Note: the PDK is modified. The flow below ran on IHP SG13G2 with a modified .lib file, in which the cells' delays, pin capacitances and power were randomly rescaled. The results are therefore not those of the original IHP SG13G2. The other PDK files (.lef, .gds, wire RC) are unchanged.

### src/rtl/keylock_pkg.sv
// Shared types and helpers for the parametrised keypad lock.
package keylock_pkg;

    // Lock controller states.
    typedef enum logic [1:0] {
        ENTRY   = 2'd0,
        OPEN    = 2'd1,
        PROG    = 2'd2,
        LOCKOUT = 2'd3
    } state_e;

    // Upper bounds for the generic helpers below; callers cast to their own widths.
    localparam int unsigned MAX_DIGIT_W = 16;
    localparam int unsigned MAX_CODE_W  = 256;

    // All-ones digit of the given width: the CLEAR key.
    function automatic logic [MAX_DIGIT_W-1:0] clear_key(input int unsigned digit_w);
        logic [MAX_DIGIT_W-1:0] k;
        k = '0;
        for (int unsigned i = 0; i < MAX_DIGIT_W; i++) begin
            k[i] = (i < digit_w) ? 1'b1 : 1'b0;
        end
        return k;
    endfunction

    // Digit idx of a packed code; digit 0 sits in the most significant position.
    function automatic logic [MAX_DIGIT_W-1:0] code_digit(
        input logic [MAX_CODE_W-1:0] code,
        input int unsigned           idx,
        input int unsigned           code_len,
        input int unsigned           digit_w
    );
        logic [MAX_CODE_W-1:0] sh;
        sh = code >> ((code_len - 32'd1 - idx) * digit_w);
        return sh[MAX_DIGIT_W-1:0] & clear_key(digit_w);
    endfunction

endpackage

### src/rtl/keylock_timer.sv
// Loadable down-counter that parks at zero; load wins over decrement.
module keylock_timer #(
    parameter int unsigned WIDTH = 8
) (
    input  logic             clk,
    input  logic             reset_n,
    input  logic             load,
    input  logic [WIDTH-1:0] load_val,
    input  logic             en,
    output logic             zero
);

    logic [WIDTH-1:0] count_q;
    logic [WIDTH-1:0] count_d;

    // Next count: reload, decrement towards zero, or hold.
    always_comb begin
        count_d = count_q;
        if (load) begin
            count_d = load_val;
        end else if (en && (count_q != '0)) begin
            count_d = count_q - WIDTH'(1);
        end else begin
            count_d = count_q;
        end
    end

    // Counter register.
    always_ff @(posedge clk or negedge reset_n) begin
        if (!reset_n) begin
            count_q <= '0;
        end else begin
            count_q <= count_d;
        end
    end

    assign zero = (count_q == '0);

endmodule

### src/rtl/keylock_multi.sv
// Parametrised keypad lock: code entry, run-time reprogramming,
// failed-attempt lockout and optional auto-relock on inactivity.
module keylock_multi
    import keylock_pkg::*;
#(
    parameter int unsigned                   DIGIT_W        = 4,
    parameter int unsigned                   CODE_LEN       = 6,
    parameter logic [CODE_LEN*DIGIT_W-1:0]   DEFAULT_CODE   = 24'h336256,
    parameter int unsigned                   MAX_FAILS      = 3,
    parameter int unsigned                   LOCKOUT_CYCLES = 1024,
    parameter int unsigned                   AUTO_RELOCK    = 0
) (
    input  logic                             clk,
    input  logic                             reset_n,
    input  logic [DIGIT_W-1:0]               key,
    input  logic                             key_valid,
    input  logic                             lock_req,
    input  logic                             prog_en,
    output logic                             locked,
    output logic                             lockout,
    output logic                             prog_mode,
    output logic                             fail_pulse,
    output logic [$clog2(MAX_FAILS+1)-1:0]   fail_cnt
);

    localparam int unsigned CW = CODE_LEN * DIGIT_W;
    localparam int unsigned IW = (CODE_LEN > 1) ? $clog2(CODE_LEN) : 1;
    localparam int unsigned FW = $clog2(MAX_FAILS + 1);
    localparam int unsigned LW = $clog2(LOCKOUT_CYCLES + 1);
    localparam int unsigned RW = (AUTO_RELOCK > 1) ? $clog2(AUTO_RELOCK + 1) : 1;

    localparam logic [DIGIT_W-1:0] CLEAR_VAL   = DIGIT_W'(clear_key(DIGIT_W));
    localparam logic [IW-1:0]      LAST_IDX    = IW'(CODE_LEN - 1);
    localparam logic [FW-1:0]      FAIL_MAX    = FW'(MAX_FAILS);
    // Timers are loaded with N-1 so the exit edge lands exactly N cycles after entry.
    localparam logic [LW-1:0]      LOCK_LOAD   = LW'(LOCKOUT_CYCLES - 1);
    localparam logic [RW-1:0]      RELOCK_LOAD = RW'((AUTO_RELOCK > 0) ? AUTO_RELOCK - 1 : 0);
    localparam logic               RELOCK_EN   = (AUTO_RELOCK > 0) ? 1'b1 : 1'b0;

    state_e              state_q,      state_d;
    logic [IW-1:0]       idx_q,        idx_d;
    logic                flag_q,       flag_d;
    logic [CW-1:0]       code_q,       code_d;
    logic [CW-1:0]       shadow_q,     shadow_d;
    logic                locked_q,     locked_d;
    logic                lockout_q,    lockout_d;
    logic                prog_mode_q,  prog_mode_d;
    logic                fail_pulse_q, fail_pulse_d;
    logic [FW-1:0]       fail_cnt_q,   fail_cnt_d;

    logic [DIGIT_W-1:0]  cur_digit_s;
    logic                is_clear_s;
    logic                mism_s;
    logic [FW-1:0]       fail_inc_s;
    int unsigned         wr_shift_s;
    logic [CW-1:0]       wr_mask_s;
    logic [CW-1:0]       wr_data_s;
    logic                lock_load_s;
    logic                lock_zero_s;
    logic                relock_load_s;
    logic                relock_zero_s;

    assign cur_digit_s = DIGIT_W'(code_digit(MAX_CODE_W'(code_q), 32'(idx_q), CODE_LEN, DIGIT_W));
    assign is_clear_s  = (key == CLEAR_VAL);
    assign mism_s      = flag_q | (key != cur_digit_s);
    assign fail_inc_s  = (fail_cnt_q == FAIL_MAX) ? FAIL_MAX : fail_cnt_q + FW'(1);
    assign wr_shift_s  = (CODE_LEN - 32'd1 - 32'(idx_q)) * DIGIT_W;
    assign wr_mask_s   = CW'({DIGIT_W{1'b1}}) << wr_shift_s;
    assign wr_data_s   = CW'(key) << wr_shift_s;

    // Next-state, datapath and registered-output computation.
    always_comb begin
        state_d      = state_q;
        idx_d        = idx_q;
        flag_d       = flag_q;
        code_d       = code_q;
        shadow_d     = shadow_q;
        fail_pulse_d = 1'b0;
        fail_cnt_d   = fail_cnt_q;
        lock_load_s  = 1'b0;
        case (state_q)
            ENTRY: begin
                if (!key_valid) begin
                    state_d = ENTRY;
                end else if (is_clear_s) begin
                    idx_d  = '0;
                    flag_d = 1'b0;
                end else if (idx_q == LAST_IDX) begin
                    idx_d  = '0;
                    flag_d = 1'b0;
                    if (!mism_s) begin
                        state_d    = OPEN;
                        fail_cnt_d = '0;
                    end else begin
                        fail_pulse_d = 1'b1;
                        fail_cnt_d   = fail_inc_s;
                        if (fail_inc_s == FAIL_MAX) begin
                            state_d     = LOCKOUT;
                            lock_load_s = 1'b1;
                        end else begin
                            state_d = ENTRY;
                        end
                    end
                end else begin
                    idx_d  = idx_q + IW'(1);
                    flag_d = mism_s;
                end
            end
            OPEN: begin
                if (lock_req) begin
                    state_d = ENTRY;
                end else if (prog_en) begin
                    state_d  = PROG;
                    idx_d    = '0;
                    shadow_d = code_q;
                end else if (key_valid) begin
                    state_d = OPEN;
                end else if (RELOCK_EN && relock_zero_s) begin
                    state_d = ENTRY;
                end else begin
                    state_d = OPEN;
                end
            end
            PROG: begin
                if (lock_req) begin
                    state_d = ENTRY;
                    idx_d   = '0;
                end else if (key_valid && is_clear_s) begin
                    idx_d = '0;
                end else if (key_valid) begin
                    shadow_d = (shadow_q & ~wr_mask_s) | (wr_data_s & wr_mask_s);
                    if (idx_q == LAST_IDX) begin
                        code_d  = shadow_d;
                        state_d = OPEN;
                        idx_d   = '0;
                    end else begin
                        idx_d = idx_q + IW'(1);
                    end
                end else begin
                    state_d = PROG;
                end
            end
            LOCKOUT: begin
                if (lock_zero_s) begin
                    state_d    = ENTRY;
                    fail_cnt_d = '0;
                end else begin
                    state_d = LOCKOUT;
                end
            end
            default: begin
                state_d = ENTRY;
                idx_d   = '0;
                flag_d  = 1'b0;
            end
        endcase
        relock_load_s = (state_d == OPEN) && ((state_q != OPEN) || key_valid);
        locked_d      = (state_d == ENTRY) || (state_d == LOCKOUT);
        lockout_d     = (state_d == LOCKOUT);
        prog_mode_d   = (state_d == PROG);
    end

    // State, datapath and output registers.
    always_ff @(posedge clk or negedge reset_n) begin
        if (!reset_n) begin
            state_q      <= ENTRY;
            idx_q        <= '0;
            flag_q       <= 1'b0;
            code_q       <= DEFAULT_CODE;
            shadow_q     <= DEFAULT_CODE;
            locked_q     <= 1'b1;
            lockout_q    <= 1'b0;
            prog_mode_q  <= 1'b0;
            fail_pulse_q <= 1'b0;
            fail_cnt_q   <= '0;
        end else begin
            state_q      <= state_d;
            idx_q        <= idx_d;
            flag_q       <= flag_d;
            code_q       <= code_d;
            shadow_q     <= shadow_d;
            locked_q     <= locked_d;
            lockout_q    <= lockout_d;
            prog_mode_q  <= prog_mode_d;
            fail_pulse_q <= fail_pulse_d;
            fail_cnt_q   <= fail_cnt_d;
        end
    end

    keylock_timer #(.WIDTH(LW)) u_lock_timer (
        .clk      (clk),
        .reset_n  (reset_n),
        .load     (lock_load_s),
        .load_val (LOCK_LOAD),
        .en       (state_q == LOCKOUT),
        .zero     (lock_zero_s)
    );

    keylock_timer #(.WIDTH(RW)) u_relock_timer (
        .clk      (clk),
        .reset_n  (reset_n),
        .load     (relock_load_s),
        .load_val (RELOCK_LOAD),
        .en       (state_q == OPEN),
        .zero     (relock_zero_s)
    );

    assign locked     = locked_q;
    assign lockout    = lockout_q;
    assign prog_mode  = prog_mode_q;
    assign fail_pulse = fail_pulse_q;
    assign fail_cnt   = fail_cnt_q;

endmodule

### config.mk
export PLATFORM = ihp-sg13g2
export DESIGN_NAME = keylock_multi
export DESIGN_NICKNAME = d
export VERILOG_FILES = /design/src/rtl/keylock_pkg.sv /design/src/rtl/keylock_timer.sv /design/src/rtl/keylock_multi.sv
export SDC_FILE = /design/constraint.sdc
export NUM_CORES = 1
export LEC_CHECK = 0
export ABC_CLOCK_PERIOD_IN_PS = 2500
export BUFFER_PORTS_ARGS = -buffer_cell sg13g2_buf_2
export CORE_ASPECT_RATIO = 0.7
export CORE_MARGIN = 20
export CORE_UTILIZATION = 55
export DETAILED_ROUTE_END_ITERATION = 7
export GPL_ROUTABILITY_DRIVEN = 0
export HOLD_SLACK_MARGIN = 0.02
export LIB_FILES = /design/modified/sg13g2_stdcell_typ_1p20V_25C.lib
export PLACE_DENSITY = 0.74
export SYNTH_ARGS = -nofsm -noshare
export SYNTH_HDL_FRONTEND = slang
export SYNTH_SLANG_ARGS = --single-unit
### constraint.sdc
create_clock -name clk -period 2.5 [get_ports clk]
set_input_delay 0.375 -clock clk [delete_from_list [all_inputs] [get_ports clk]]
set_output_delay 0.375 -clock clk [all_outputs]
set_load 0.01 [all_outputs]
### ihp-sg13g2_excerpts/config.mk
# Excerpt of ihp-sg13g2/config.mk
# The design's config.mk overrides what is set with ?=.
export DONT_USE_CELLS += \
sg13g2_lgcp_1 \
sg13g2_sighold \
sg13g2_slgcp_1 \
sg13g2_dfrbp_2
export IO_PLACER_V ?= Metal2
export IO_PLACER_H ?= Metal3
export CORE_MARGIN ?= 17.5
export PLACE_DENSITY ?= 0.65
export MIN_ROUTING_LAYER    ?= Metal2
export MAX_ROUTING_LAYER    ?= Metal5
### ihp-sg13g2_excerpts/tech.lef
# Excerpt of ihp-sg13g2/lef/sg13g2_tech.lef
LAYER Metal2
  TYPE ROUTING ;
  DIRECTION VERTICAL ;
  PITCH 0.48 ;
  WIDTH 0.20 ;
END Metal2
LAYER Metal3
  TYPE ROUTING ;
  DIRECTION HORIZONTAL ;
  PITCH 0.42 ;
  WIDTH 0.20 ;
END Metal3
LAYER Metal4
  TYPE ROUTING ;
  DIRECTION VERTICAL ;
  PITCH 0.48 ;
  WIDTH 0.20 ;
END Metal4
LAYER Metal5
  TYPE ROUTING ;
  DIRECTION HORIZONTAL ;
  PITCH 0.42 ;
  WIDTH 0.20 ;
END Metal5
# Excerpt of ihp-sg13g2/lef/sg13g2_stdcell.lef
SITE CoreSite
  CLASS CORE ;
  SIZE 0.48 BY 3.78 ;
END CoreSite
### ihp-sg13g2_excerpts/setRC.tcl
# Excerpt of ihp-sg13g2/setRC.tcl
# kohm/um and pF/um, for estimates until the routed wires are extracted.
set_layer_rc -layer Metal2 -resistance 2.53519E-03 -capacitance 1.69121E-04
set_layer_rc -layer Metal3 -resistance 1.54329E-03 -capacitance 1.82832E-04
set_layer_rc -layer Metal4 -resistance 6.31424E-04 -capacitance 1.66454E-04
set_layer_rc -layer Metal5 -resistance 6.84051E-04 -capacitance 8.57431E-05
set_wire_rc -signal -resistance 2.07259E-03 -capacitance 1.73072E-04
set_wire_rc -clock -resistance 2.48603E-03 -capacitance 1.44812E-04
### ihp-sg13g2_excerpts/modified/cells.lib
/* modified .lib (not the original values) */
/* Excerpt of the modified library that the flow read. It holds, for a selection of cell families,
   the type with the most instances after synthesis of run 1. Some cells of the worst setup path
   after layout of run 1 are included. Some of that path's arcs have their delay table, with only
   the index points near the path's slews and loads. Of an arc's conditions, only those that set its
   delay on the path are kept. The other tables are samples, cut to their first index points. Other
   cells, attributes and tables are omitted. */
/* /design/modified/sg13g2_stdcell_typ_1p20V_25C.lib (modified) */
library (sg13g2_stdcell_typ_1p20V_25C) {
  delay_model : table_lookup;
  capacitive_load_unit (1,pf);
  leakage_power_unit : "1pW";
  time_unit : "1ns";
  voltage_unit : "1V";
  nom_voltage : 1.2;
  power_lut_template (POWER_7x7ds1) {
    variable_1 : input_transition_time;
    variable_2 : total_output_net_capacitance;
  }
  lu_table_template (TIMING_DELAY_7x7ds1) {
    variable_1 : input_net_transition;
    variable_2 : total_output_net_capacitance;
  }
  power_lut_template (passive_POWER_7x1ds1) {
    variable_1 : input_transition_time;
  }
  cell (sg13g2_a21oi_1) {
    area : 9.072;
    cell_leakage_power : 97.3055;
    pin (Y) {
      direction : "output";
      function : "!((A1*A2)+B1)";
      max_capacitance : 0.3;
    }
    pin (A1) {
      direction : "input";
      capacitance : 0.00271253;
      rise_capacitance : 0.00268733;
      fall_capacitance : 0.00273773;
    }
    pin (A2) {
      direction : "input";
      capacitance : 0.00274454;
      rise_capacitance : 0.00278624;
      fall_capacitance : 0.00270284;
    }
    pin (B1) {
      direction : "input";
      capacitance : 0.00259046;
      rise_capacitance : 0.00265392;
      fall_capacitance : 0.00252701;
    }
  }
  cell (sg13g2_a221oi_1) {
    area : 14.5152;
    pin (Y) {
      direction : "output";
      function : "!((A1*A2)+(B1*B2)+C1)";
      max_capacitance : 0.3;
      timing () {
        related_pin : "B1";
        timing_sense : negative_unate;
        timing_type : combinational;
        when : "(A1 * !A2 * B2 * !C1)";
        cell_fall (TIMING_DELAY_7x7ds1) {
          index_1 ("0.174, 0.3294, 0.6408");
          index_2 ("0.001, 0.0234");
          values ( \
            "0.0651976, 0.147547", \
            "0.0839316, 0.187416", \
            "0.109903, 0.247298" \
          );
        }
      }
    }
    pin (A1) {
      direction : "input";
      capacitance : 0.0026699;
      rise_capacitance : 0.00264712;
      fall_capacitance : 0.00269266;
    }
    pin (A2) {
      direction : "input";
      capacitance : 0.00270222;
      rise_capacitance : 0.00274568;
      fall_capacitance : 0.00265877;
    }
    pin (B1) {
      direction : "input";
      capacitance : 0.00263208;
      rise_capacitance : 0.00262459;
      fall_capacitance : 0.00263956;
    }
    pin (B2) {
      direction : "input";
      capacitance : 0.00271853;
      rise_capacitance : 0.00277672;
      fall_capacitance : 0.00266035;
    }
    pin (C1) {
      direction : "input";
      capacitance : 0.00257031;
      rise_capacitance : 0.00264003;
      fall_capacitance : 0.00250059;
    }
  }
  cell (sg13g2_and2_1) {
    area : 9.072;
    cell_leakage_power : 151.371;
    pin (X) {
      direction : "output";
      function : "(A*B)";
      max_capacitance : 0.3;
      timing () {
        related_pin : "A";
        timing_sense : positive_unate;
        timing_type : combinational;
        cell_rise (TIMING_DELAY_7x7ds1) {
          index_1 ("0.0186, 0.0966");
          index_2 ("0.001, 0.0234");
          values ( \
            "0.0749162, 0.152643", \
            "0.111291, 0.190117" \
          );
        }
      }
    }
    pin (A) {
      direction : "input";
      capacitance : 0.00292394;
      rise_capacitance : 0.00292603;
      fall_capacitance : 0.00292185;
    }
    pin (B) {
      direction : "input";
      capacitance : 0.00291654;
      rise_capacitance : 0.00297792;
      fall_capacitance : 0.00285515;
    }
  }
  cell (sg13g2_buf_1) {
    area : 7.2576;
    cell_leakage_power : 137.896;
    pin (X) {
      direction : "output";
      function : "A";
      max_capacitance : 0.3;
      timing () {
        related_pin : "A";
        timing_sense : positive_unate;
        timing_type : combinational;
        cell_rise (TIMING_DELAY_7x7ds1) {
          index_1 ("0.0186, 0.0966, 0.174, 0.3294");
          index_2 ("0.039, 0.0648");
          values ( \
            "0.108046, 0.156957", \
            "0.131155, 0.179989", \
            "0.145753, 0.19467", \
            "0.167406, 0.216102" \
          );
        }
      }
    }
    pin (A) {
      direction : "input";
      capacitance : 0.00201442;
      rise_capacitance : 0.00204053;
      fall_capacitance : 0.0019883;
    }
  }
  cell (sg13g2_dfrbpq_1) {
    area : 48.9888;
    cell_leakage_power : 735.143;
    pin (Q) {
      direction : "output";
      function : "IQ";
      max_capacitance : 0.3;
      timing () {
        related_pin : "CLK";
        timing_sense : non_unate;
        timing_type : rising_edge;
        cell_rise (TIMING_DELAY_7x7ds1) {
          index_1 ("0.0186, 0.0966, 0.174");
          index_2 ("0.001, 0.0234");
          values ( \
            "0.0937872, 0.132934", \
            "0.11633, 0.155821", \
            "0.131731, 0.17115" \
          );
        }
      }
    }
    pin (CLK) {
      direction : "input";
      capacitance : 0.00279738;
      rise_capacitance : 0.00299904;
      fall_capacitance : 0.0025621;
      internal_power () {
        rise_power (passive_POWER_7x1ds1) {
          index_1 ("0.0186, 0.0966, 0.174");
          values ( \
            "0.00916884, 0.00884821, 0.00887013" \
          );
        }
      }
    }
    pin (D) {
      direction : "input";
      capacitance : 0.00143382;
      rise_capacitance : 0.00142363;
      fall_capacitance : 0.00144402;
    }
    pin (RESET_B) {
      direction : "input";
      capacitance : 0.00513753;
      rise_capacitance : 0.00514756;
      fall_capacitance : 0.00512916;
    }
    ff (IQ,IQN) {
      clear : "RESET_B'";
      clocked_on : "CLK";
      next_state : "D";
    }
  }
  cell (sg13g2_inv_1) {
    area : 5.4432;
    cell_leakage_power : 105.845;
    pin (Y) {
      direction : "output";
      function : "!(A)";
      max_capacitance : 0.3;
      timing () {
        related_pin : "A";
        timing_sense : negative_unate;
        timing_type : combinational;
        cell_rise (TIMING_DELAY_7x7ds1) {
          index_1 ("0.0186, 0.0966");
          index_2 ("0.001, 0.0234, 0.039");
          values ( \
            "0.0127501, 0.0526361, 0.0794449", \
            "0.0246967, 0.078975, 0.106852" \
          );
        }
      }
    }
    pin (A) {
      direction : "input";
      capacitance : 0.00298215;
      rise_capacitance : 0.00303597;
      fall_capacitance : 0.00292834;
    }
  }
  cell (sg13g2_mux2_1) {
    area : 18.144;
    cell_leakage_power : 197.071;
    pin (X) {
      direction : "output";
      function : "(!S*A0)+(S*A1)";
      max_capacitance : 0.3;
      timing () {
        related_pin : "S";
        timing_sense : negative_unate;
        timing_type : combinational;
        when : "(A0 * !A1)";
        cell_fall (TIMING_DELAY_7x7ds1) {
          index_1 ("0.0186, 0.0966, 0.174");
          index_2 ("0.001, 0.0234");
          values ( \
            "0.141379, 0.208778", \
            "0.175432, 0.242757", \
            "0.197131, 0.264336" \
          );
        }
      }
      internal_power () {
        related_pin : "S";
        rise_power (POWER_7x7ds1) {
          index_1 ("0.0186, 0.0966");
          index_2 ("0.001, 0.0234, 0.039");
          values ( \
            "0.00780602, 0.00813334, 0.00815699", \
            "0.00772747, 0.00803819, 0.00808841" \
          );
        }
      }
    }
    pin (A0) {
      direction : "input";
      capacitance : 0.00264152;
      rise_capacitance : 0.00268186;
      fall_capacitance : 0.00260118;
    }
    pin (A1) {
      direction : "input";
      capacitance : 0.00274038;
      rise_capacitance : 0.00278056;
      fall_capacitance : 0.0027002;
    }
    pin (S) {
      direction : "input";
      capacitance : 0.00479779;
      rise_capacitance : 0.00484176;
      fall_capacitance : 0.00475383;
    }
  }
  cell (sg13g2_nand2_1) {
    area : 7.2576;
    cell_leakage_power : 99.1196;
    pin (Y) {
      direction : "output";
      function : "!(A*B)";
      max_capacitance : 0.3;
    }
    pin (A) {
      direction : "input";
      capacitance : 0.00360741;
      rise_capacitance : 0.00365955;
      fall_capacitance : 0.00355528;
    }
    pin (B) {
      direction : "input";
      capacitance : 0.00372265;
      rise_capacitance : 0.00387004;
      fall_capacitance : 0.00357525;
    }
  }
  cell (sg13g2_nand4_1) {
    area : 10.8864;
    pin (Y) {
      direction : "output";
      function : "!(A*B*C*D)";
      max_capacitance : 0.3;
      timing () {
        related_pin : "D";
        timing_sense : negative_unate;
        timing_type : combinational;
        cell_fall (TIMING_DELAY_7x7ds1) {
          index_1 ("0.0966, 0.174");
          index_2 ("0.0234, 0.039, 0.0648");
          values ( \
            "0.18559, 0.264253, 0.39411", \
            "0.200599, 0.279606, 0.409443" \
          );
        }
      }
    }
    pin (A) {
      direction : "input";
      capacitance : 0.00358879;
      rise_capacitance : 0.00362809;
      fall_capacitance : 0.00354947;
    }
    pin (B) {
      direction : "input";
      capacitance : 0.00376292;
      rise_capacitance : 0.00388373;
      fall_capacitance : 0.00364211;
    }
    pin (C) {
      direction : "input";
      capacitance : 0.00378634;
      rise_capacitance : 0.00392303;
      fall_capacitance : 0.00364965;
    }
    pin (D) {
      direction : "input";
      capacitance : 0.00374917;
      rise_capacitance : 0.00390159;
      fall_capacitance : 0.00359677;
    }
  }
  cell (sg13g2_nor2_1) {
    area : 7.2576;
    cell_leakage_power : 68.8265;
    pin (Y) {
      direction : "output";
      function : "!(A+B)";
      max_capacitance : 0.3;
      timing () {
        related_pin : "A";
        timing_sense : negative_unate;
        timing_type : combinational;
        cell_rise (TIMING_DELAY_7x7ds1) {
          index_1 ("0.0186, 0.0966");
          index_2 ("0.001, 0.0234, 0.039");
          values ( \
            "0.029783, 0.122771, 0.186514", \
            "0.0465835, 0.144868, 0.208826" \
          );
        }
      }
    }
    pin (A) {
      direction : "input";
      capacitance : 0.00255417;
      rise_capacitance : 0.00253023;
      fall_capacitance : 0.00257811;
    }
    pin (B) {
      direction : "input";
      capacitance : 0.00245201;
      rise_capacitance : 0.00251393;
      fall_capacitance : 0.00239009;
    }
  }
  cell (sg13g2_o21ai_1) {
    area : 9.072;
    cell_leakage_power : 125.374;
    pin (Y) {
      direction : "output";
      function : "!((A1+A2)*B1)";
      max_capacitance : 0.3;
      timing () {
        related_pin : "A2";
        timing_sense : negative_unate;
        timing_type : combinational;
        cell_rise (TIMING_DELAY_7x7ds1) {
          index_1 ("0.0966, 0.174, 0.3294");
          index_2 ("0.001, 0.0234, 0.039");
          values ( \
            "0.0975661, 0.279711, 0.399285", \
            "0.120482, 0.318342, 0.438402", \
            "0.153542, 0.390156, 0.517291" \
          );
        }
      }
      internal_power () {
        related_pin : "B1";
        rise_power (POWER_7x7ds1) {
          index_1 ("0.0186, 0.0966, 0.174");
          index_2 ("0.001, 0.0234, 0.039");
          values ( \
            "0.00103568, 0.00134975, 0.00134509", \
            "0.000941892, 0.00120541, 0.00122924", \
            "0.00103257, 0.00111695, 0.00120034" \
          );
        }
      }
    }
    pin (A1) {
      direction : "input";
      capacitance : 0.00397843;
      rise_capacitance : 0.00408773;
      fall_capacitance : 0.00386913;
    }
    pin (A2) {
      direction : "input";
      capacitance : 0.00394191;
      rise_capacitance : 0.0041625;
      fall_capacitance : 0.00372132;
    }
    pin (B1) {
      direction : "input";
      capacitance : 0.00378736;
      rise_capacitance : 0.00389355;
      fall_capacitance : 0.00368118;
    }
  }
  cell (sg13g2_or3_1) {
    area : 12.7008;
    cell_leakage_power : 107.292;
    pin (X) {
      direction : "output";
      function : "(A+B+C)";
      max_capacitance : 0.3;
      timing () {
        related_pin : "A";
        timing_sense : positive_unate;
        timing_type : combinational;
        cell_rise (TIMING_DELAY_7x7ds1) {
          index_1 ("0.0186, 0.0966, 0.174");
          index_2 ("0.001, 0.0234");
          values ( \
            "0.0471262, 0.0965038", \
            "0.0769727, 0.126638", \
            "0.0972645, 0.147727" \
          );
        }
      }
    }
    pin (A) {
      direction : "input";
      capacitance : 0.00238669;
      rise_capacitance : 0.00239643;
      fall_capacitance : 0.00237697;
    }
    pin (B) {
      direction : "input";
      capacitance : 0.00232542;
      rise_capacitance : 0.00235923;
      fall_capacitance : 0.00229161;
    }
    pin (C) {
      direction : "input";
      capacitance : 0.00221083;
      rise_capacitance : 0.00229944;
      fall_capacitance : 0.00212224;
    }
  }
  cell (sg13g2_xnor2_1) {
    area : 14.5152;
    cell_leakage_power : 266.831;
    pin (Y) {
      direction : "output";
      function : "!(A^B)";
      max_capacitance : 0.3;
      timing () {
        related_pin : "A";
        timing_sense : non_unate;
        timing_type : combinational;
        cell_rise (TIMING_DELAY_7x7ds1) {
          index_1 ("0.0186, 0.0966, 0.174");
          index_2 ("0.001, 0.0234");
          values ( \
            "0.056028, 0.192007", \
            "0.0843959, 0.22514", \
            "0.102019, 0.253758" \
          );
        }
      }
    }
    pin (A) {
      direction : "input";
      capacitance : 0.00618397;
      rise_capacitance : 0.00622048;
      fall_capacitance : 0.00614746;
    }
    pin (B) {
      direction : "input";
      capacitance : 0.00559714;
      rise_capacitance : 0.00562057;
      fall_capacitance : 0.00557371;
    }
  }
}
Results with the modified .lib:
======== Cells and area after synthesis of run 1, for the excerpt's cell types ========
instances and area
  cell type         count  area (um^2)
  dfrbpq_1          71     3478.2
  nand2_1           56     406.4
  o21ai_1           47     426.4
  nor2_1            40     290.3
  a21oi_1           31     281.2
  buf_1             30     217.7
  mux2_1            28     508.0
  inv_1             25     136.1
  a221oi_1          21     304.8
  and2_1            7      63.5
  xnor2_1           6      87.1
  nand4_1           6      65.3
  or3_1             1      12.7
  other types (15)  81     904.4
  total             450    7182.3

======== Worst setup path after layout of run 1, arc by arc ========
With extracted wires. A load is pins plus wire; the timer also models wire resistance, so a delay can differ from the table's value at that load.
launch
  path type ............................... reg-to-reg
  launch clock arrival .................... 0.2057 ns
arcs
  cell type  pins      edges         wire delay to the input (ns)  input transition (ns)  load capacitance (pF)  cell delay (ns)
  dfrbpq_1   CLK to Q  rise to rise  0.0000                        0.0220                 0.0147                 0.1186
  buf_1      A to X    rise to rise  0.0002                        0.0409                 0.0500                 0.1349
  buf_1      A to X    rise to rise  0.0013                        0.1418                 0.0424                 0.1459
  mux2_1     S to X    rise to fall  0.0004                        0.1210                 0.0160                 0.2271
  nand2_1    B to Y    fall to rise  0.0003                        0.0741                 0.0045                 0.0364
  a21oi_1    A1 to Y   rise to fall  0.0000                        0.0267                 0.0033                 0.0351
  a221oi_1   C1 to Y   fall to rise  0.0000                        0.0297                 0.0119                 0.0983
  nand4_1    D to Y    rise to fall  0.0002                        0.1408                 0.0302                 0.2282
  o21ai_1    A2 to Y   fall to rise  0.0006                        0.2254                 0.0345                 0.4290
  a221oi_1   B1 to Y   rise to fall  0.0006                        0.4137                 0.0044                 0.1083
at the end point
  data arrival time ....................... 1.7713 ns
  required time ........................... 2.6211 ns
  setup slack ............................. 0.8498 ns

Results with the modified .lib:
==> out/results.ini, run 1 <==
[synth]
syn_nets = 459
synth_most_common_cell = dfrbpq_1
yosysSeqAreaShare_pct = 48.43
synth_commonest_cells = 71 x dfrbpq_1, 56 x nand2_1, 47 x o21ai_1
synth.distinct_cells = 28
synthFlopType = dfrbpq_1
yosysWarningCount = 1
avgSynthCellArea_um2 = 15.96
ys_top_cells_by_area = dfrbpq_1 48%, mux2_1 7.1%, o21ai_1 5.9%, nand2_1 5.7%, a221oi_1 4.2%
synthCells = 450
yosysTopAreaCellShare_pct = 48.43
synth_top_area_cell = dfrbpq_1
syn-cell-area_mm2 = 0.007183
ys_ff_latch = 71

[clock_tree]
clock_sink_count = 71
htreeDepth = 4
postCtsSetupBuffers = 0
numCtsBuffers = 17
ctsResizeCount = 0
worstSkewPairLatency_ns = 0.21
cts_tree = done
cts_buffer_depth = 2
clk_pin_slew_worst_paths_ns = 0.02
cts-root-buf = buf_4
cts_hold_buf = 0

[sta]
tns_ns = 0
hold_viol_final = 0
fmax_ghz = 0.6060
tightest_slew_ns = 0.4137
fanout_violations = 1
setup_ws_ns = 0.8498
timing.final.crit_share_pct = 66.01
period_needed_ns = 1.650
skew_ns = 0.002706
slew_headroom_pct = 83.50
rsz0062_at_grt = false
finalSetupViolCount = 0
slew_viol_final = 0

[power_and_ir_drop]
finalPower_mw = 2.682
power.density_mw_per_mm2 = 345.8
peakVddDrop_uv = 16200
power_leakage_nw = 316.8

[critical_path]
critPathCaptureType = register
cp.required_ns = 2.62
crit_type = register to register
regToRegSetupSlack_ns = 0.85
path_max_fanout = 8
crit_arrival_ns = 1.77
start_kind = register

[cells_and_area]
area_delta_synth_final_pct = 7.957
diodes = 0
final_cell_count_no_fill = 499
drive_gt1_share_pct = 6.212
fin_nets = 501
regArea_mm2 = 0.003478
multi_input_area_mm2 = 0.003246
fillerInstances = 635

[floorplan]
n_tap_cell = 0
die_area_mm2 = 0.02395
core.rowCount = 24
initial_utilization_pct = 58.08
die_w_um = 176.6
coreArea_mm2 = 0.01237
die_h_um = 135.6
ios = 15

[grt]
antenna_found_initial = 0
globalRouteOverflowTotal = 0
grt_max_degree = 17
grt_pass1_vias = 3597
grt_pass1_wl_um = 22740
grtUsageTotal_pct = 8.320

[flow_run]
timing.max_cap.violations = 0

[detailed_routing]
viasPerCell = 7.124
antenna_left = 0
drc = 0
wl_per_cell_um = 27.95
first_iter_violations = 256
vias = 3555
totalWireLength_um = 13950
dr.pass1.iters = 4

[hold_path]
hp-class = register to register

[outcome]
status = finished, violations left
violations = fanout limit

[placement]
dpl_worst_slack_ns = 0.7957
placed_cells = 473
dp_hpwl_um = 10590
port-buffer-count = 14

==> cell families after synthesis <==
logic type,Yosys count,share of synthesized area [%]
AO/OA/AOI/OAI,134,19.64
multiplexers,28,7.073
buffers and inverters,61,6.391
XOR/XNOR,7,1.415
flip-flops,71,48.43
AND/OR/NAND/NOR,149,17.05
==> through the flow <==
| step | hold WS [ns] | util (%) | instance area [um2] |
|---|---|---|---|
| finish | 0.1586 | 62.71 | 7755 |
| detailed placement | 0.1548 | 59.14 | 7314 |
| CTS | 0.1584 | 62.71 | 7755 |
| floorplan | 0.1436 | - | 7183 |
| global route | 0.1689 | 62.71 | 7755 |
| global placement | 0.1575 | 59.14 | 7314 |
==> power by group <==
part / switching, mW / internal (mW)
Combinational: 0.369 / 0.171
Sequential: 0.0577 / 1.45
Clock: 0.310 / 0.322
==> final cells by class <==
type	instances	area share, %
Sequential cell	71	44.85
Timing Repair Buffer	59	5.849
Clock buffer	17	5.054
Inverter	25	1.755
Multi-Input combinational cell	318	41.86
Clock inverter	9	0.6317
==> per-layer routing <==
metal   track usage, %  wire (um)  up-vias
Metal5               0         21        -
Metal4               0        571        3
Metal3           15.65       7263      118
Metal2           17.83       6091     1691
Metal1               -          -     1743
==> final timing paths <==
path | from | endpoint | depth (start not counted)
worst max-delay path | idx_q[0] | u_lock_timer.count_q[8] | 9
worst min-delay path | u_lock_timer.count_q[10] | u_lock_timer.count_q[10] | 2
min in group asynchronous | reset_n | code_q[7] | 1
worst min register to register | u_lock_timer.count_q[10] | u_lock_timer.count_q[10] | 2
worst max register to register | idx_q[0] | u_lock_timer.count_q[8] | 9
max in group asynchronous | reset_n | shadow_q[9] | 4
==> sequential cells by signal, indices dropped and copies added, names as in the netlist <==
name	cells
locked	1
state_q	2
lockout	1
fail_cnt	2
u_lock_timer.count_q	11
code_q	24
flag_q	1
idx_q	3
prog_mode	1
fail_pulse	1
shadow_q	24
==> critical path, cell delays in order (launching register included) <==
cell	delay, ns
dfrbpq_1	0.12
buf_1	0.13
buf_1	0.15
mux2_1	0.23
nand2_1	0.04
a21oi_1	0.04
a221oi_1	0.10
nand4_1	0.23
o21ai_1	0.43
a221oi_1	0.11
==> cells in the final DEF (no fill, tap or decap) <==
master and instances:
a21o_1 10, a21oi_1 31, a221oi_1 21, a22oi_1 25, and2_1 7, and3_1 3, and4_1 1, buf_1 45
buf_2 14, buf_4 1, buf_8 16, dfrbpq_1 71, inv_1 34, mux2_1 28, nand2_1 56, nand2b_1 8
nand3_1 4, nand3b_1 1, nand4_1 6, nor2_1 40, nor2b_1 5, nor3_1 9, nor4_1 7, o21ai_1 47
or2_1 1, or3_1 1, xnor2_1 6, xor2_1 1
Note: power is estimated with default switching activity, not from simulation.
==> run 2, diff against run 1 <==
- ABC_CLOCK_PERIOD_IN_PS: 2500 -> 1400
- PLACE_DENSITY: 0.74 -> 0.77
- clock period: 2.5 -> 1.4 ns (I/O delays scaled with it)
Results with the modified .lib:
==> run 2 against run 1 <==
  * The run still ends with fanout limit unresolved
  * Clock power increased by 79%
  * Core utilization increased by 0.73 points
  * Clock skew is 0.0012 ns higher
  * Sequential power is 79% higher
  * Combinational power increased by 77%
  * Fmax rose by 26%
  * Count of clock-buffer cells in the layout is the same
  * Sequential cell count is the same
  * Wire length increased by 0.80%
  * First-iteration DRC count shrank 12%
  * Global-route usage decreased by 0.067 points
  * Final cell count increased by 2.4%
  * Critical path type unchanged
==> out/results.ini, run 2 (same netlist as run 1, synthesis figures left out) <==
[sta]
fin_hold_ws_ns = 0.1564
skew_ns = 0.003867
slew_viol_final = 0
fanout_violations = 1
hold_viol_final = 0
timing.final.crit_share_pct = 93.57
finalSetupViolCount = 0
fmax_ghz = 0.7634
setup_ws_ns = 0.09000
rsz0062_at_grt = false
slew_headroom_pct = 86.01
tightest_slew_ns = 0.3508
period_needed_ns = 1.310
tns_ns = 0

[clock_tree]
clk_pin_slew_worst_paths_ns = 0.02
postCtsSetupBuffers = 0
cts-root-buf = buf_4
clock_sink_count = 71
htreeDepth = 4
cts_hold_buf = 0
worstSkewPairLatency_ns = 0.21
numCtsBuffers = 17
cts_buffer_depth = 2
cts_tree = done
ctsResizeCount = 0

[cells_and_area]
top_regs = code_q: 24 flops, shadow_q: 24 flops, u_lock_timer.count_q: 11 flops
drive_gt1_share_pct = 6.458
area_delta_synth_final_pct = 9.220
final_common_cell = dfrbpq_1
layout_common_cells = 71 x dfrbpq_1, 56 x nand2_1, 55 x buf_1
fin_nets = 513
diodes = 0

[detailed_routing]
totalWireLength_um = 14060
drc = 0
viasPerCell = 6.935
wl_per_cell_um = 27.51
vias = 3544
dr.pass1.iters = 4
first_iter_violations = 225
antenna_left = 0

[flow_run]
timing.max_cap.violations = 0

[critical_path]
critPathCaptureType = register
crit_arrival_ns = 1.43
reg2reg_depth = 8
crit_type = register to register
cp.required_ns = 1.52
path_max_fanout = 8
start_kind = register

[power_and_ir_drop]
switchingPower_mw = 1.311
internal_power_mw = 3.479
power_leakage_nw = 313.1
switching_share_pct = 27.37
combPwrFrac_pct = 20.0
pwr-share-seq_pct = 56.4
pwr-share-clk_pct = 23.6
power.density_mw_per_mm2 = 610.7
peakVddDrop_uv = 12400

[grt]
grt_max_degree = 17
grt_pass1_vias = 3615
grt_pass1_wl_um = 22350
grtUsageTotal_pct = 8.253
globalRouteOverflowTotal = 0
antenna_found_initial = 0

[hold_path]
hp-class = input port to async pin

[floorplan]
die_w_um = 176.6
initial_utilization_pct = 58.08
core.rowCount = 24
coreArea_mm2 = 0.01237
die_h_um = 135.6
ios = 15
n_tap_cell = 0
die_area_mm2 = 0.02395

[placement]
dpl_worst_slack_ns = 0.1280
dp_hpwl_um = 10830
port-buffer-count = 14

[outcome]
violations = fanout limit
status = finished, violations left

==> run 2: cell types whose count changed in the layout (fill, tap and decap cells not counted) <==
cell and change:
buf_1 +10, buf_2 +2
==> run 2: routing by layer <==
metal	track usage (%)	wire, um	up-vias
Metal1	-	-	1770
Metal2	18.12	6286	1667
Metal3	15.06	7303	107
Metal4	0.1965	468	0
Metal5	0	0	-
==> run 2: final cells by class <==
cell class	instances	area (um2)
Clock buffer	17	391.9
Clock inverter	9	48.99
Fill cell	630	4521
Timing Repair Buffer	71	544.3
Multi-Input combinational cell	318	3246
Inverter	25	136.1
Sequential cell	71	3478
==> run 2: metrics by stage <==
step / std cells / instance area [um2] / power, mW / util (%)
finish: 511 / 7845 / 4.791 / 63.44
detailed placement: 485 / 7405 / 3.652 / 59.87
global route: 511 / 7845 / 5.001 / 63.44
global placement: 485 / 7405 / 3.614 / 59.87
CTS: 511 / 7845 / 4.794 / 63.44
floorplan: 450 / 7183 / 3.394 / -
==> run 2: worst paths after layout <==
kind / from / slack, ns / end
min reg2reg: u_lock_timer.count_q[10] / 0.16 / u_lock_timer.count_q[10]
max in group asynchronous: reset_n / 0.88 / shadow_q[11]
min: reset_n / 0.16 / u_lock_timer.count_q[8]
max: idx_q[0] / 0.09 / u_lock_timer.count_q[8]
min in group clk: u_lock_timer.count_q[10] / 0.16 / u_lock_timer.count_q[10]
max reg2reg: idx_q[0] / 0.09 / u_lock_timer.count_q[8]
==> run 2: critical path, stage by stage, from the launching register on <==
cell,delay [ns]
dfrbpq_1,0.15
buf_2,0.10
mux2_1,0.18
xor2_1,0.12
a221oi_1,0.15
nand4_1,0.14
a21o_1,0.14
buf_1,0.10
a221oi_1,0.14
==> run 2: power by group through the flow <==
stage          Sequential, mW  Clock (mW)  Combinational [mW]
2_1_floorplan            2.68           0               0.716
3_3_place_gp             2.71           0               0.904
3_5_place_dp             2.72           0               0.935
4_1_cts                  2.70        1.15               0.942
5_1_grt                  2.72        1.22                1.06
6_report                 2.70        1.13               0.958
==> run 3, diff against run 2 <==
- MAX_ROUTING_LAYER: unset -> Metal4
Results with the modified .lib:
==> run 3 against run 2 <==
  * The flow still finishes with violations (fanout limit)
  * Highest routed layer unchanged
  * Largest power group unchanged
  * Critical endpoint unchanged
  * Sequential cell count unchanged
  * Sequential share of layout area unchanged
  * Non-clock buffer count unchanged
  * Power about the same
==> out/results.ini, run 3 (same netlist as run 1, synthesis figures left out) <==
[grt]
grtUsageTotal_pct = 11.52
grt_pass1_wl_um = 22360
grt_pass1_vias = 3630
grt_max_degree = 17
antenna_found_initial = 0
globalRouteOverflowTotal = 0

[sta]
fanout_violations = 1
rsz0062_at_grt = false
tns_ns = 0
skew_ns = 0.003297
slew_headroom_pct = 86.06
period_needed_ns = 1.317
timing.final.crit_share_pct = 94.09
slew_viol_final = 0
tightest_slew_ns = 0.3496
fmax_ghz = 0.7592
hold_viol_final = 0
finalSetupViolCount = 0

[placement]
dpl_cell_area_mm2 = 0.007405
dp_hpwl_um = 10830
placed_cells = 485
port-buffer-count = 14

[floorplan]
coreArea_mm2 = 0.01237
core.rowCount = 24
ios = 15
n_tap_cell = 0
die_w_um = 176.6
die_h_um = 135.6
initial_utilization_pct = 58.08
die_area_mm2 = 0.02395

[cells_and_area]
diodes = 0
fillerInstances = 630
fin_nets = 513
area_delta_synth_final_pct = 9.220
layout_common_cells = 71 x dfrbpq_1, 56 x nand2_1, 55 x buf_1
final_cell_count_no_fill = 511
top_regs = code_q: 24 flops, shadow_q: 24 flops, u_lock_timer.count_q: 11 flops
drive_gt1_share_pct = 6.458
fin_area_mm2 = 0.007845
final_common_cell = dfrbpq_1

[critical_path]
r2r-end = u_lock_timer.count_q[8]
cp_slowest_cell = mux2_1
start_kind = register
crit_chain = buf_2, mux2_1, xor2_1, a221oi_1, nand4_1, a21o_1, buf_1, a221oi_1
cp.required_ns = 1.52
critPathCaptureType = register
regToRegSetupSlack_ns = 0.08
crit_type = register to register
path_common_cell = a221oi_1
path_max_fanout = 8
reg2reg_depth = 8
crit_arrival_ns = 1.44
r2r-start = idx_q[0]
crit_path_max_incr_delay_ns = 0.19

[outcome]
status = finished, violations left
violations = fanout limit

[detailed_routing]
vias = 3520
wl_metal4_um = 526
wl_per_cell_um = 27.56
totalWireLength_um = 14080
first_iter_violations = 185
drc = 0
dr.pass1.iters = 4
viasPerCell = 6.888
wl_metal3_um = 7289
antenna_left = 0
drt-metal2-wl_um = 6267

[clock_tree]
cts-root-buf = buf_4
postCtsSetupBuffers = 0
cts_tree = done
cts_hold_buf = 0
cts_buffer_depth = 2
ctsResizeCount = 0
worstSkewPairLatency_ns = 0.21
htreeDepth = 4
numCtsBuffers = 17
clk_pin_slew_worst_paths_ns = 0.02
clock_sink_count = 71

[flow_run]
timing.max_cap.violations = 0

[power_and_ir_drop]
finalPower_mw = 4.791
power_leakage_nw = 313.1
power.density_mw_per_mm2 = 610.7
peakVddDrop_uv = 12310

[hold_path]
hp-class = input port to async pin

==> run 3: cell counts in the layout (fill, tap and decap cells not counted) <==
No cell type changed its count.
==> run 3: final cells by class <==
cell class | instances | area (um2) | area share, %
clock buffers | 17 | 391.9 | 4.995
inverters | 25 | 136.1 | 1.735
flip-flops and latches | 71 | 3478 | 44.33
repair buffers | 71 | 544.3 | 6.938
multi-input cells | 318 | 3246 | 41.37
clock inverters | 9 | 48.99 | 0.6244
==> run 3: where the power goes <==
| part | internal (mW) | switching (mW) |
|---|---|---|
| clock | 0.576 | 0.553 |
| sequential | 2.59 | 0.113 |
| combinational | 0.313 | 0.645 |
| total | 3.48 | 1.31 |
==> run 3: through the flow <==
| step | util, % | worst slack [ns] | hold slack (ns) |
|---|---|---|---|
| 2_1_floorplan | - | 0.2622 | 0.1436 |
| 3_3_place_gp | 59.87 | 0.1853 | 0.1489 |
| 4_1_cts | 63.44 | 0.1021 | 0.1455 |
| 5_1_grt | 63.44 | 0.01557 | 0.1430 |
| 3_5_place_dp | 59.87 | 0.1280 | 0.1574 |
| 6_report | 63.44 | 0.08275 | 0.1587 |
==> run 3: critical path, delay by kind of cell (launching register included) <==
kind	cells	cell delay (ns)
multiplexers	1	0.19
XOR/XNOR	1	0.12
AND/OR/NAND/NOR	1	0.15
buffers and inverters	2	0.22
AO/OA/AOI/OAI	3	0.43
flip-flops	1	0.15
==> run 3: routing by layer <==
layer	vias to the layer above	part of all wire, %	global-route usage, %
Metal5	-	0	-
Metal3	102	52	15.07
Metal2	1648	44	18.04
Metal1	1770	-	-
Metal4	0	3.7	0.1965
==> run 3: how the worst max path moves through the flow <==
stage | start | end | slack [ns] | cells past startpoint
2_1_floorplan | key[1] | u_lock_timer.count_q[3] | 0.26 | 8
6_report | idx_q[0] | u_lock_timer.count_q[8] | 0.08 | 8
3_5_place_dp | key[1] | u_lock_timer.count_q[8] | 0.13 | 9
3_3_place_gp | key[1] | u_lock_timer.count_q[7] | 0.19 | 9
4_1_cts | idx_q[0] | u_lock_timer.count_q[8] | 0.10 | 8
5_1_grt | idx_q[0] | u_lock_timer.count_q[8] | 0.02 | 9
